### src/rtl/pipe_stage_reg.sv
// pipe_stage_reg
//   Inter-stage pipeline register carrying one instruction payload
//   {data, ctrl, rd} between two pipeline stages.
//   - valid/ready handshake backed by a 2-entry skid buffer (main + skid).
//     in_ready is decoded from the registered state only, so there is no
//     combinational path from out_ready or in_valid to in_ready.
//   - synchronous flush squashes all held entries into bubbles.
//   - saturating stall / bubble performance counters with synchronous clear.
//
// Ports
//   clk        in   clock, rising edge
//   reset      in   asynchronous, active-low reset
//   in_valid   in   upstream has an instruction
//   in_ready   out  stage can accept (EMPTY or ONE)
//   in_data    in   [DATA_W] upstream payload
//   in_ctrl    in   [CTRL_W] upstream control bits (all-zero = no-op)
//   in_rd      in   [RD_W]   upstream destination register
//   flush      in   synchronous squash of all held entries
//   out_valid  out  head entry present
//   out_ready  in   downstream consumes the head this cycle
//   out_data   out  [DATA_W] head payload
//   out_ctrl   out  [CTRL_W] head control, 0 when out_valid==0
//   out_rd     out  [RD_W]   head destination register
//   clr_cnt    in   synchronous clear of both counters (wins over increment)
//   stall_cnt  out  [CNT_W]  cycles with out_valid && !out_ready
//   bubble_cnt out  [CNT_W]  cycles with out_valid==0

module pipe_stage_reg #(
    parameter int DATA_W = 192,
    parameter int CTRL_W = 16,
    parameter int RD_W   = 5,
    parameter int CNT_W  = 16
) (
    input  logic              clk,
    input  logic              reset,
    input  logic              in_valid,
    output logic              in_ready,
    input  logic [DATA_W-1:0] in_data,
    input  logic [CTRL_W-1:0] in_ctrl,
    input  logic [RD_W-1:0]   in_rd,
    input  logic              flush,
    output logic              out_valid,
    input  logic              out_ready,
    output logic [DATA_W-1:0] out_data,
    output logic [CTRL_W-1:0] out_ctrl,
    output logic [RD_W-1:0]   out_rd,
    input  logic              clr_cnt,
    output logic [CNT_W-1:0]  stall_cnt,
    output logic [CNT_W-1:0]  bubble_cnt
);

    typedef enum logic [1:0] {
        EMPTY = 2'd0,
        ONE   = 2'd1,
        FULL  = 2'd2
    } state_t;

    state_t            r_state;
    state_t            w_state_nxt;

    logic [DATA_W-1:0] r_main_data;
    logic [CTRL_W-1:0] r_main_ctrl;
    logic [RD_W-1:0]   r_main_rd;
    logic [DATA_W-1:0] r_skid_data;
    logic [CTRL_W-1:0] r_skid_ctrl;
    logic [RD_W-1:0]   r_skid_rd;

    logic [CNT_W-1:0]  r_stall_cnt;
    logic [CNT_W-1:0]  r_bubble_cnt;

    logic              w_in_ready;
    logic              w_out_valid;
    logic              w_acc;
    logic              w_pop;
    logic              w_load_main_in;
    logic              w_load_main_skid;
    logic              w_load_skid_in;

    // Increment that holds at the all-ones value.
    function automatic logic [CNT_W-1:0] sat_inc(input logic [CNT_W-1:0] v);
        if (v == {CNT_W{1'b1}}) begin
            return v;
        end
        return v + 1'b1;
    endfunction

    assign w_in_ready  = (r_state != FULL);
    assign w_out_valid = (r_state != EMPTY);
    assign w_acc       = in_valid && w_in_ready;
    assign w_pop       = w_out_valid && out_ready;

    // State register
    always_ff @(posedge clk or negedge reset) begin
        if (!reset) begin
            r_state <= EMPTY;
        end else begin
            r_state <= w_state_nxt;
        end
    end

    // Next-state and entry load decode
    always_comb begin
        w_state_nxt      = r_state;
        w_load_main_in   = 1'b0;
        w_load_main_skid = 1'b0;
        w_load_skid_in   = 1'b0;
        if (flush) begin
            // Input of this cycle is dropped; a pop still counts as consumed.
            w_state_nxt = EMPTY;
        end else begin
            case (r_state)
                EMPTY: begin
                    if (w_acc) begin
                        w_state_nxt    = ONE;
                        w_load_main_in = 1'b1;
                    end
                end
                ONE: begin
                    if (w_pop && w_acc) begin
                        w_load_main_in = 1'b1;
                    end else if (w_pop) begin
                        w_state_nxt = EMPTY;
                    end else if (w_acc) begin
                        w_state_nxt    = FULL;
                        w_load_skid_in = 1'b1;
                    end
                end
                FULL: begin
                    if (w_pop) begin
                        w_state_nxt      = ONE;
                        w_load_main_skid = 1'b1;
                    end
                end
                default: begin
                    w_state_nxt = EMPTY;
                end
            endcase
        end
    end

    // Entry storage; flush only zeroes ctrl so squashed entries become no-ops.
    always_ff @(posedge clk or negedge reset) begin
        if (!reset) begin
            r_main_data <= '0;
            r_main_ctrl <= '0;
            r_main_rd   <= '0;
            r_skid_data <= '0;
            r_skid_ctrl <= '0;
            r_skid_rd   <= '0;
        end else if (flush) begin
            r_main_ctrl <= '0;
            r_skid_ctrl <= '0;
        end else begin
            if (w_load_main_in) begin
                r_main_data <= in_data;
                r_main_ctrl <= in_ctrl;
                r_main_rd   <= in_rd;
            end else if (w_load_main_skid) begin
                r_main_data <= r_skid_data;
                r_main_ctrl <= r_skid_ctrl;
                r_main_rd   <= r_skid_rd;
            end
            if (w_load_skid_in) begin
                r_skid_data <= in_data;
                r_skid_ctrl <= in_ctrl;
                r_skid_rd   <= in_rd;
            end
        end
    end

    // Performance counters, qualified on the pre-update (pre-flush) state.
    always_ff @(posedge clk or negedge reset) begin
        if (!reset) begin
            r_stall_cnt  <= '0;
            r_bubble_cnt <= '0;
        end else if (clr_cnt) begin
            r_stall_cnt  <= '0;
            r_bubble_cnt <= '0;
        end else begin
            if (w_out_valid && !out_ready) begin
                r_stall_cnt <= sat_inc(r_stall_cnt);
            end
            if (!w_out_valid) begin
                r_bubble_cnt <= sat_inc(r_bubble_cnt);
            end
        end
    end

    assign in_ready   = w_in_ready;
    assign out_valid  = w_out_valid;
    assign out_data   = r_main_data;
    assign out_ctrl   = w_out_valid ? r_main_ctrl : '0;
    assign out_rd     = r_main_rd;
    assign stall_cnt  = r_stall_cnt;
    assign bubble_cnt = r_bubble_cnt;

endmodule

### config.mk
export PLATFORM = ihp-sg13g2
export DESIGN_NAME = pipe_stage_reg
export DESIGN_NICKNAME = d
export VERILOG_FILES = /design/src/rtl/pipe_stage_reg.sv
export SDC_FILE = /design/constraint.sdc
export NUM_CORES = 1
export LEC_CHECK = 0
export ABC_AREA = 1
export BUFFER_PORTS_ARGS = -buffer_cell sg13g2_buf_2
export CORE_ASPECT_RATIO = 1.75
export CORE_MARGIN = 20
export CORE_UTILIZATION = 49
export CTS_CLUSTER_DIAMETER = 80
export CTS_CLUSTER_SIZE = 4
export DETAILED_ROUTE_END_ITERATION = 8
export GPL_TIMING_DRIVEN = 0
export PLACE_DENSITY = 0.78
export SYNTH_ARGS = -nofsm -noshare
export SYNTH_HDL_FRONTEND = slang
export SYNTH_SLANG_ARGS = --single-unit
### constraint.sdc
create_clock -name clk -period 1.5 [get_ports clk]
set_input_delay 0.3 -clock clk [delete_from_list [all_inputs] [get_ports clk]]
set_output_delay 0.3 -clock clk [all_outputs]
set_load 0.005 [all_outputs]
# Word-level counts from Yosys, hierarchy flattened
# Index checks and enable logic that the tools add are counted.
# classes
eq_ne	12
add_sub_neg	2
n_reduce_logical	16
muxes	40
n_bitwise	1
# ops
operator	n
$mux W192	2
$mux W16	12
$add A16 B1 Y16 const B	2
$eq A16 B16 Y1 const B	2
$mux W1	16
$ne A3 B3 Y1 const B	5
$mux W2	6
$mux W5	2
$reduce_and A2 Y1	4
$reduce_bool A2 Y1	4
$pmux W2 S3	1
$logic_and A1 B1 Y1	4
$ne A2 B2 Y1 const B	2
$ne A4 B4 Y1 const B	1
$reduce_and A4 Y1	1
$reduce_bool A3 Y1	1
$eq A2 B1 Y1 const B	1
$eq A2 B2 Y1 const B	1
$logic_not A2 Y1	1
$pmux W1 S2	1
$logic_not A1 Y1	1
$not A1 Y1	1
# totals
in_bits	219
ff_bits	460
word_cells	80
output_inout_bits	247

# Longest topological paths before layout
# Gate-level depths: netlist (run 1).
# logic_depth
word_depth	9
depth_mapped	17
mapped_depth_nobuf	15

# Least setup slack after synthesis (run 1)
# OpenSTA, ideal clock, no wires.
# synth_path
kind	register to register
start	register r_stall_cnt[0] (netlist: stall_cnt[0])
end	register r_stall_cnt[6] (netlist: stall_cnt[6])
setup_ps	119
stages_incl_launch_ff	18
path_slack_ps	-68
n_path_buf	2
t_required_ps	1381
t_arrival_ps	1449
synth_period_minus_slack_ps	1568
cell_sequence	dfrbpq_1 > nand2_2 > nor2_2 > nand2_1 > nor2b_2 > nand2_1 > nor2b_2 > nand2_2 > nor2b_2 > nand3_1 > buf_2 > nor3_2 > nand3_1 > nand2_2 > nand2_2 > buf_4 > nand2_1 > nand2_1
# synth_via
elab_chain_cells	6
elab_cells_between_ends	10
cone_classes	add/sub: 1; eq/ne: 2; mux: 6; reduce/logical: 1
# synth_rtl
element	line_no	rtl
start: declaration	68	logic [CNT_W-1:0] r_stall_cnt;
start signal: assignment	181	r_stall_cnt <= sat_inc(r_stall_cnt);
parallel branches: the longest is 6 deep, another holds $add A16 B1 Y16	-	
# Parallel ways; which one is timed is not known. The select of a mux whose other input is x is not followed.
# A chain may end at the register's enable or synchronous reset.

# Final worst setup path (run 1)
# layout_path
start	register r_bubble_cnt[2] (netlist: bubble_cnt[2])
end	register r_bubble_cnt[12] (netlist: bubble_cnt[12])
# layout_via
elab_chain_cells	6
elab_cells_between_ends	10
cone_classes	add/sub: 1; eq/ne: 2; mux: 6; reduce/logical: 1
# layout_rtl
element	line_no	rtl
start: declaration	69	logic [CNT_W-1:0] r_bubble_cnt;
start signal: assignment	184	r_bubble_cnt <= sat_inc(r_bubble_cnt);
parallel branches: the longest is 6 deep, another holds $add A16 B1 Y16	-	
# Parallel ways; which one is timed is not known. The select of a mux whose other input is x is not followed.

==> results of run 1 <==
-- stage by stage --
step / instances / worst slack, ps / TNS, ps / hold slack, ps
after floorplan: 1735 / -32.51 / -439.0 / 268.0
after global placement: 2198 / -4517 / -2137460 / 277.6
after detailed placement: 2382 / -1267 / -331690 / 283.5
after CTS: 2682 / -256.7 / -5781 / 69.84
after global routing: 2699 / -616.2 / -18230 / 60.95
final: 2699 / -570.6 / -14200 / 126.8
-- cell usage in the layout (no fill, tap or decap) --
cell      instances
a21oi_1           7
a21oi_2           9
a22oi_1         197
and2_1            1
and3_1            1
buf_1           285
buf_16          185
buf_2           525
buf_4            38
buf_8            43
dfrbpq_1        452
dfrbpq_2          8
inv_1           254
inv_2             8
inv_4             2
mux2_1          197
nand2_1          65
nand2_2          55
nand2b_1          1
nand3_1          29
nand4_1           3
nor2_1           32
nor2_2           20
nor2b_1           2
nor2b_2           4
nor3_1           14
nor3_2           11
nor4_2            3
o21ai_1         248
-- where the power goes --
group	total, W	switching, W	internal (W)
combinational	0.00450	0.00220	0.00230
clock	0.0232	0.00605	0.0171
sequential	0.0218	0.00124	0.0205
total	0.0495	0.00949	0.0400
-- cells by family after synthesis --
logic type | synth area share (%)
buffers and inverters | 6.616
muxes | 10.24
and+or+nand+nor | 5.608
DFF | 64.55
AOI/OAI and AO/OA | 12.98
-- flip-flops by register name (all words and copies together), names as in the netlist --
| signal | cells |
|---|---|
| stall_cnt | 16 |
| bubble_cnt | 16 |
| r_skid_ctrl | 16 |
| r_skid_data | 192 |
| out_data | 192 |
| r_state | 2 |
| out_rd | 5 |
| r_main_ctrl | 16 |
| r_skid_rd | 5 |
-- final cells by class --
| cell class | count | area [um2] |
|---|---|---|
| timing repair buffer | 789 | 7611 |
| multi-input combinational | 899 | 10450 |
| clock buffer | 181 | 8058 |
| buffer | 106 | 1119 |
| fill | 2425 | 18860 |
| inverter | 264 | 1462 |
| sequential | 460 | 22550 |
-- per-layer routing --
metal | global-route usage, % | part of all wire [%] | wire (um) | vias up
Metal5 | 0 | 0.21 | 246 | -
Metal4 | 2.089 | 10 | 12080 | 45
Metal3 | 21.01 | 41 | 46910 | 1395
Metal2 | 37.08 | 49 | 56180 | 9331
Metal1 | - | - | - | 8254
-- critical path: cells and delay by family, from the launching register on --
family	cells	cell delay, ps
simple gates	10	1220
buf+inv	5	530
flops	1	190
-- repair_timing --
action / 4_1_cts / 5_1_grt
setup endpoints to repair: 464 / 378
gates resized for setup: 189 / 181
pin swaps: 31 / 51
setup buffers: 162 / 68
-- final timing paths --
| kind | from | cells after the start | slack [ps] | endpoint |
|---|---|---|---|---|
| min in group asynchronous | reset | 3 | 540 | r_skid_data[185] |
| setup reg to reg | bubble_cnt[2] | 15 | -570 | bubble_cnt[12] |
| hold reg to reg | r_skid_ctrl[13] | 2 | 290 | r_skid_ctrl[13] |
| setup / recovery | bubble_cnt[2] | 15 | -570 | bubble_cnt[12] |
| hold / removal | in_ctrl[13] | 3 | 130 | r_skid_ctrl[13] |
| max in group asynchronous | reset | 6 | 140 | out_data[109] |
==> impl_metrics.env, run 1 <==
export IMPL_critPathArrivalTime_ps=2320
export IMPL_floorplan_die_area_um2=95050
export IMPL_boundaryPins=466
export IMPL_vias=19025
export IMPL_global_route_overflow_total=0
export IMPL_run_status="complete, but fails checks"
export IMPL_cp_slowest_stage_delay_ps=260
export IMPL_timing_critical_path_required_ps=1750
export IMPL_count_of_endpoints_failing_setup_in_the_final_report=34
export IMPL_clk_skew_ps=20.95
export IMPL_area_growth_pct=46.78
export IMPL_post_cts_hold_buffer_count=0
export IMPL_path_cells="inv_2 > nor3_2 > nand4_1 > buf_2 > nor3_2 > nand4_1 > nor3_2 > nand3_1 > buf_4 > nand2_2 > buf_16 > nand2_2 > buf_1 > nand2_2 > nand2_1"
export IMPL_worst_slew_pin_transition_ps=516.0
export IMPL_drv_slew=0
export IMPL_seq_area_frac_synth_pct=64.55
export IMPL_global_route_wire_length_before_repair_um=155000
export IMPL_synth_common_cells="dfrbpq_1 (460), inv_1 (262), o21ai_1 (248)"
export IMPL_initialDrtViolationCount=2213
export IMPL_clk_insertion_delay_late_ps=390
export IMPL_p_leak_nw=1797
export IMPL_route_detailed_vias_per_inst=7.049
export IMPL_tightest_hold_check_type="primary input to flip-flop"
export IMPL_relSlewSlack_pct=79.42
export IMPL_post_route_min_period_ps=2071
export IMPL_cp_end_kind="flip-flop"
export IMPL_postLayoutSetupSlackWorst_ps=-570.6
export IMPL_antenna_found_initial=0
export IMPL_synthesis_area_um2=34920
export IMPL_clock_fmax_mhz=483.0
export IMPL_mappedNetlistNets=1954
export IMPL_initial_utilization_pct=49.80
export IMPL_detail_route_wl_per_cell_um=42.76
export IMPL_synth_cell_type_count=25
export IMPL_power_per_cell_area_nw_per_um2=965.2
export IMPL_cts_htree_levels=5
export IMPL_drive_above_1_share_pct=33.75
export IMPL_placer_s_final_routability_congestion_estimate=0.5982
export IMPL_rsz_0062_raised_after_global_routing="true"
export IMPL_drtPass1Iterations=5
export IMPL_drt_wl_total_um=115400
export IMPL_clk_pin_slew_worst_paths_ps=20
export IMPL_ys_warnings_count=1
export IMPL_fanout_violations=1
export IMPL_yosys_most_used_dff="dfrbpq_1"
export IMPL_tap_cell_count=0
export IMPL_first_global_vias=18469
export IMPL_antenna_diode_count=0
export IMPL_fp_dieW_um=241.8
export IMPL_cts_inserted_buffers=164
export IMPL_synth_ff_latch_count=460
export IMPL_cts_root_buffer="buf_16"
export IMPL_post_synth_inst_count=1735
export IMPL_synthTopCellsByArea="dfrbpq_1 (65%), mux2_1 (10%), o21ai_1 (6.4%)"
export IMPL_failing_checks="max-fanout violations, negative setup slack"
export IMPL_post_route_cell_area_um2=51250
export IMPL_io_buffer_count=463
export IMPL_finalHoldViolations=0
export IMPL_core_um2=70110
export IMPL_cap_violations=0
export IMPL_clock_sinks=460
export IMPL_cp_start_kind="flip-flop"
export IMPL_layout_worst_path_cycle_share_pct=138.0
export IMPL_post_route_drc_count=0
export IMPL_netlist_top_cell_by_area="dfrbpq_1"
export IMPL_grt_start_max_net_pins=17
export IMPL_totalPowerFinal_w=0.04947
export IMPL_syn_area_per_cell_um2=20.12
export IMPL_post_dp_hpwl_um=68140
export IMPL_floorplan_rows=92
export IMPL_final_net_count=2903
export IMPL_die_h_um=393.1
export IMPL_placed_cell_areas_um2=40470
export IMPL_yosys_cell_count_top_type="dfrbpq_1"
export IMPL_critical_path_slowest_cell="nand4_1"
export IMPL_drt_antenna_violating_nets=0
export IMPL_finalCoreUtilization_pct=73.10
export IMPL_yosys_area_top_type_share_pct=64.55
export IMPL_vdd_ir_drop_max_uv=21660
export IMPL_crit_type="flip-flop to flip-flop"
export IMPL_grt_total_usage_pct=14.57
export IMPL_tritoncts_clock_tree="built"
export IMPL_clk_path_buf_depth=4
export IMPL_crit_path_max_fanout=6
(Power assumes the default switching activity.)
==> run 2: changes to the inputs <==
SKIP_CTS_REPAIR_TIMING = 1   (was default)
==> run 2 against run 1 <==
Net effect: the flow still finishes with violations (max-fanout violations, negative setup slack); count of clock-buffer cells in the layout is the same; non-clock buffer count shrank 83; first-iteration DRC count fell by 15%; register-to-register slack improved by 80 ps; via count decreased by 6.3%; die area unchanged; utilization decreased by 1.2 points; final cell count is 3.1% lower; flip-flop and latch count is the same; wire length fell by 9.6%; final area decreased by 1.6%.
==> impl_metrics.env, run 2 (synthesis gave the netlist of run 1 again) <==
export IMPL_clk_insertion_delay_late_ps=380
export IMPL_critPathArrivalTime_ps=2250
export IMPL_global_route_wire_length_before_repair_um=140800
export IMPL_layout_worst_path_cycle_share_pct=132.8
export IMPL_power_share_sequential_pct=44.2
export IMPL_io_buffer_count=463
export IMPL_global_route_overflow_total=0
export IMPL_crit_type="flip-flop to flip-flop"
export IMPL_die_h_um=393.1
export IMPL_drtPass1Iterations=4
export IMPL_top_signal_layer_used="Metal5"
export IMPL_cts_htree_levels=5
export IMPL_clk_pin_slew_worst_paths_ps=20
export IMPL_post_route_min_period_ps=1993
export IMPL_postLayoutSetupSlackWorst_ps=-492.7
export IMPL_drv_slew=0
export IMPL_relSlewSlack_pct=80.95
export IMPL_detail_route_wl_per_cell_um=39.87
export IMPL_route_detailed_vias_per_inst=6.812
export IMPL_post_route_drc_count=0
export IMPL_drt_antenna_violating_nets=0
export IMPL_floorplan_rows=92
export IMPL_post_dp_hpwl_um=68140
export IMPL_placer_s_final_routability_congestion_estimate=0.5982
export IMPL_tritoncts_clock_tree="built"
export IMPL_critPathLaunch="bubble_cnt[1]"
export IMPL_failing_checks="max-fanout violations, negative setup slack"
export IMPL_power_per_cell_area_nw_per_um2=972.9
export IMPL_area_growth_pct=44.46
export IMPL_tap_cell_count=0
export IMPL_cts_root_buffer="buf_16"
export IMPL_clk_path_buf_depth=4
export IMPL_fanout_violations=1
export IMPL_first_global_vias=17441
export IMPL_post_route_cell_area_um2=50440
export IMPL_route_metal4_wl_um=7071
export IMPL_count_of_endpoints_failing_setup_in_the_final_report=41
export IMPL_metal3_wirelength_um=44060
export IMPL_boundaryPins=466
export IMPL_crit_path_max_fanout=8
export IMPL_power_switching_share_pct=18.58
export IMPL_cap_violations=0
export IMPL_tightest_hold_check_type="primary input to flip-flop"
export IMPL_clock_fmax_mhz=501.8
export IMPL_cp_start_kind="flip-flop"
export IMPL_run_status="complete, but fails checks"
export IMPL_drt_wl_total_um=104300
export IMPL_p_sw_w=0.009118
export IMPL_clock_sinks=460
export IMPL_most_common_layout_cells="buf_2 (505), dfrbpq_1 (453), inv_1 (259), o21ai_1 (248), buf_1 (218)"
export IMPL_timing_critical_path_required_ps=1760
export IMPL_power_frac_comb_pct=8.9
export IMPL_finalHoldViolations=0
export IMPL_initial_utilization_pct=49.80
export IMPL_totalPowerFinal_w=0.04907
export IMPL_antenna_diode_count=0
export IMPL_worstReg2RegStart="bubble_cnt[1]"
export IMPL_clkPwrFrac_pct=46.9
export IMPL_detailed_routing_wirelength_on_metal2_um=53040
export IMPL_vdd_ir_drop_max_uv=17340
export IMPL_initialDrtViolationCount=1888
export IMPL_power_internal_w=0.03995
export IMPL_worst_slew_pin_transition_ps=477.6
export IMPL_rsz_0062_raised_after_global_routing="true"
export IMPL_core_um2=70110
export IMPL_p_leak_nw=1827
export IMPL_floorplan_die_area_um2=95050
export IMPL_vias=17821
export IMPL_final_net_count=2820
export IMPL_min_from="in_ctrl[11]"
export IMPL_grt_total_usage_pct=13.09
export IMPL_fp_dieW_um=241.8
export IMPL_grt_start_max_net_pins=17
export IMPL_clk_skew_ps=10.29
export IMPL_antenna_found_initial=0
export IMPL_layout_commonest_cell="buf_2"
export IMPL_cp_end_kind="flip-flop"
export IMPL_drive_above_1_share_pct=32.87
export IMPL_cts_inserted_buffers=164
export IMPL_placed_cell_areas_um2=40470
==> run 2: cell count changes in the layout (fill, tap and decap cells not counted), moves of 5 or more <==
cell and delta:
buf_2 -20, a21oi_1 +6, nand2_1 +8, buf_1 -67, buf_4 +7, nor3_2 -6
nor2_1 +9, a21oi_2 -6, nand2_2 -8, nor3_1 +6, nor2_2 -9, inv_1 +5
==> run 2: final timing paths <==
check                                    to  slack, ps  cells past startpoint
setup / recovery             bubble_cnt[11]       -490                     16
hold / removal              r_skid_ctrl[11]        120                      3
setup reg to reg             bubble_cnt[11]       -490                     16
hold reg to reg             r_skid_ctrl[13]        290                      2
max in group asynchronous     out_data[139]         20                      6
min in group asynchronous  r_skid_data[185]        630                      3
==> run 2: power groups by stage <==
| stage | combinational [W] | sequential, W | clock (W) |
|---|---|---|---|
| global route | 0.00468 | 0.0219 | 0.0235 |
| global placement | 0.00352 | 0.0218 | 0 |
| detailed placement | 0.00380 | 0.0216 | 0 |
| CTS | 0.00396 | 0.0216 | 0.0228 |
| floorplan | 0.00185 | 0.0214 | 0 |
| finish | 0.00435 | 0.0217 | 0.0230 |
==> run 2: cell type report <==
type,instances,area (um2)
sequential,460,22550
fill,2533,19670
multi-input combinational,899,10310
clock buffer,181,8058
timing repair buffer,705,6982
inverter,264,1450
buffer,107,1090
==> run 2: critical path: stages, from the launching register on <==
cell	delay, ps
dfrbpq_2	190
nand2_2	70
nor3_2	110
nand4_1	120
buf_2	110
nor3_2	130
nand4_1	260
nor3_2	170
nand3_1	120
buf_4	100
buf_8	70
nand2_2	60
buf_16	90
nand2_2	60
buf_8	100
nand2_1	40
nand2_1	50
==> run 2: per-stage QoR <==
stage          hold slack [ps]   TNS, ps  cells  setup WS [ps]  util [%]
3_5_place_dp             283.5   -331690   2382          -1267     57.72
3_3_place_gp             277.6  -2137460   2198          -4517     55.82
5_1_grt                  51.95    -19430   2616         -591.7     71.95
6_report                 123.7    -11760   2616         -492.7     71.95
4_1_cts                  69.84   -284510   2563          -1101     69.21
2_1_floorplan            268.0    -439.0   1735         -32.51         -
==> run 2: routing by layer <==
metal / vias up / GRT usage, %
Metal1: 8085 / -
Metal2: 8747 / 33.46
Metal3: 974 / 19.74
Metal4: 15 / 0.6404
Metal5: - / 0
==> run 3: changes to the inputs <==
--- a/config.mk
+++ b/config.mk
@@ -6,5 +6,4 @@
 export NUM_CORES = 1
 export LEC_CHECK = 0
-export ABC_AREA = 1
 export BUFFER_PORTS_ARGS = -buffer_cell sg13g2_buf_2
 export CORE_ASPECT_RATIO = 1.75
==> constraint.sdc (replaced) <==
create_clock -name clk -period 1.74 [get_ports clk]
set_input_delay 0.087 -clock clk [delete_from_list [all_inputs] [get_ports clk]]
set_output_delay 0.087 -clock clk [all_outputs]
set_load 0.005 [all_outputs]
==> run 3 against run 2 <==
Net effect: the flow still finishes with violations (max-fanout violations, negative setup slack); via count grew 9.8%; synthesized cell count shrank 2.2%; wire length grew 12%; clock skew grew 2.5 ps; power shrank 16%; register-to-register slack gained 450 ps; combinational power shrank 19%; flip-flop and latch count is the same; area after synthesis grew 1.7%; final cell count grew 4.9%; largest power group unchanged; non-clock buffer count grew 179.
==> impl_metrics.env, run 3 <==
export IMPL_p_sw_w=0.007792
export IMPL_detail_route_wl_per_cell_um=42.43
export IMPL_cp_end_kind="flip-flop"
export IMPL_clkPwrFrac_pct=48.1
export IMPL_postLayoutSetupSlackWorst_ps=-60.45
export IMPL_post_route_cell_area_um2=52830
export IMPL_power_frac_comb_pct=8.5
export IMPL_fill_cells=2440
export IMPL_drive_above_1_share_pct=28.06
export IMPL_synthTopCellsByArea="dfrbpq_1 (63%), mux2_1 (10%), o21ai_1 (7.1%)"
export IMPL_grt_start_max_net_pins=17
export IMPL_floorplan_die_area_um2=96480
export IMPL_critical_path_slowest_cell="dlygate4sd3_1"
export IMPL_power_switching_share_pct=18.81
export IMPL_final_net_count=2952
export IMPL_clock_fmax_mhz=555.4
export IMPL_clock_sinks=460
export IMPL_initialDrtViolationCount=1938
export IMPL_relSlewSlack_pct=84.90
export IMPL_metal3_wirelength_um=46550
export IMPL_cts_htree_levels=5
export IMPL_timing_setup_tns_ps=-71.76
export IMPL_netlist_top_cell_by_area="dfrbpq_1"
export IMPL_cts_inserted_buffers=164
export IMPL_antenna_found_initial=1
export IMPL_final_hold_worst_slack_ps=112.2
export IMPL_clk_path_buf_depth=4
export IMPL_layout_commonest_cell="buf_2"
export IMPL_power_share_sequential_pct=43.4
export IMPL_worst_slew_pin_transition_ps=378.6
export IMPL_mappedNetlistNets=1916
export IMPL_seq_area_frac_synth_pct=63.46
export IMPL_placer_s_final_routability_congestion_estimate=0.5814
export IMPL_power_per_cell_area_nw_per_um2=784.2
export IMPL_finalHoldViolations=0
export IMPL_route_detailed_vias_per_inst=7.132
export IMPL_totalPowerFinal_w=0.04143
export IMPL_drt_antenna_violating_nets=0
export IMPL_yosys_area_top_type_share_pct=63.46
export IMPL_tightest_hold_check_type="primary input to flip-flop"
export IMPL_boundaryPins=466
export IMPL_io_buffer_count=463
export IMPL_cp_start_kind="primary input"
export IMPL_floorplan_rows=93
export IMPL_global_route_wire_length_before_repair_um=140400
export IMPL_post_dp_hpwl_um=70600
export IMPL_tritoncts_clock_tree="built"
export IMPL_grt_total_usage_pct=12.85
export IMPL_crit_type="primary input to flip-flop"
export IMPL_initial_utilization_pct=49.76
export IMPL_cap_violations=0
export IMPL_run_status="complete, but fails checks"
export IMPL_detailed_routing_wirelength_on_metal2_um=58280
export IMPL_ys_warnings_count=1
export IMPL_global_route_overflow_total=0
export IMPL_cts_root_buffer="buf_16"
export IMPL_fp_dieW_um=243.5
export IMPL_post_synth_inst_count=1697
export IMPL_clk_insertion_delay_late_ps=380
export IMPL_antenna_diode_count=0
export IMPL_power_internal_w=0.03364
export IMPL_clk_skew_ps=12.80
export IMPL_number_of_instances_on_the_worst_hold_path=3
export IMPL_vdd_ir_drop_max_uv=21310
export IMPL_count_of_endpoints_failing_setup_in_the_final_report=3
export IMPL_crit_path_max_fanout=8
export IMPL_syn_area_per_cell_um2=20.93
export IMPL_synthesis_area_um2=35520
export IMPL_first_global_vias=17295
export IMPL_area_growth_pct=48.74
export IMPL_path_cells="dlygate4sd3_1 > buf_2 > inv_1 > and3_2 > buf_8 > buf_4 > buf_8 > buf_2 > buf_1 > buf_1 > a22oi_1 > o21ai_1"
export IMPL_yosys_cell_count_top_type="dfrbpq_1"
export IMPL_die_h_um=396.2
export IMPL_layout_worst_path_cycle_share_pct=103.5
export IMPL_drt_wl_total_um=116400
export IMPL_tap_cell_count=0
export IMPL_synth_common_cells="dfrbpq_1 (460), o21ai_1 (276), inv_1 (224)"
export IMPL_failing_checks="max-fanout violations, negative setup slack"
export IMPL_drtPass1Iterations=4
export IMPL_clk_pin_slew_worst_paths_ps=20
export IMPL_p_leak_nw=1805
export IMPL_worstRegToRegCells=10
export IMPL_most_common_layout_cells="buf_2 (543), dfrbpq_1 (458), o21ai_1 (276), inv_1 (224), dlygate4sd3_1 (218)"
export IMPL_synth_ff_latch_count=460
export IMPL_timing_critical_path_required_ps=1960
export IMPL_placed_cell_areas_um2=41080
export IMPL_drv_slew=0
export IMPL_critPathArrivalTime_ps=2020
export IMPL_fanout_violations=1
export IMPL_route_metal4_wl_um=11450
export IMPL_post_route_drc_count=0
export IMPL_core_um2=71380
export IMPL_vias=19570
export IMPL_synth_cell_type_count=34
export IMPL_post_route_min_period_ps=1800
export IMPL_yosys_most_used_dff="dfrbpq_1"
export IMPL_cp_slowest_stage_delay_ps=380
[run 3: cell type report]
| type | count | area [um2] | share of cell area, % |
|---|---|---|---|
| buffer | 121 | 1441 | 2.727 |
| clock buffer | 177 | 8029 | 15.20 |
| inverter | 225 | 1230 | 2.328 |
| multi-input combinational | 891 | 10340 | 19.57 |
| sequential | 460 | 22540 | 42.66 |
| timing repair buffer | 870 | 9257 | 17.52 |
[run 3: worst max-delay path, delay by kind of cell]
family                 cells  cell delay, ps
buffers and inverters      9            1440
AND/OR/NAND/NOR            1             180
AO/OA/AOI/OAI              2             290
[run 3: metal layers]
metal   share of wire, %  vias up  track usage [%]
Metal5              0.13        -                0
Metal2                50     9721            32.01
Metal4               9.8       16            1.047
Metal3                40     1412            19.55
Metal1                 -     8421                -
[run 3: final timing paths]
kind	from	end	slack [ps]
max	flush	out_data[77]	-60
min	clr_cnt	stall_cnt[4]	110
max reg2reg	r_state[1]	out_data[77]	-40
min reg2reg	out_data[22]	out_data[22]	300
max in group asynchronous	reset	out_data[171]	540
min in group asynchronous	reset	r_skid_ctrl[11]	160
[run 3: per-stage QoR]
| stage | utilization (%) | std cells | setup WS [ps] |
|---|---|---|---|
| 2_1_floorplan | - | 1697 | 623.9 |
| 3_3_place_gp | 55.65 | 2160 | -4145 |
| 3_5_place_dp | 57.55 | 2347 | -525.8 |
| 4_1_cts | 68.80 | 2524 | -537.4 |
| 5_1_grt | 74.02 | 2744 | -64.79 |
| 6_report | 74.02 | 2744 | -60.45 |
[run 3: cells by family after synthesis]
| logic type | after synthesis | synth area share (%) |
|---|---|---|
| flip-flops | 460 | 63.46 |
| AO/OA/AOI/OAI | 520 | 14.30 |
| buffers and inverters | 346 | 7.470 |
| multiplexers | 204 | 10.42 |
| AND/OR/NAND/NOR | 166 | 4.312 |
| XOR/XNOR | 1 | 0.04087 |
[run 3: power by group through the flow]
stage	clock [W]	sequential, W	combinational, W
6_report	0.0199	0.0180	0.00351
5_1_grt	0.0204	0.0181	0.00375
4_1_cts	0.0196	0.0178	0.00297
3_5_place_dp	0	0.0178	0.00288
3_3_place_gp	0	0.0181	0.00266
2_1_floorplan	0	0.0177	0.00138
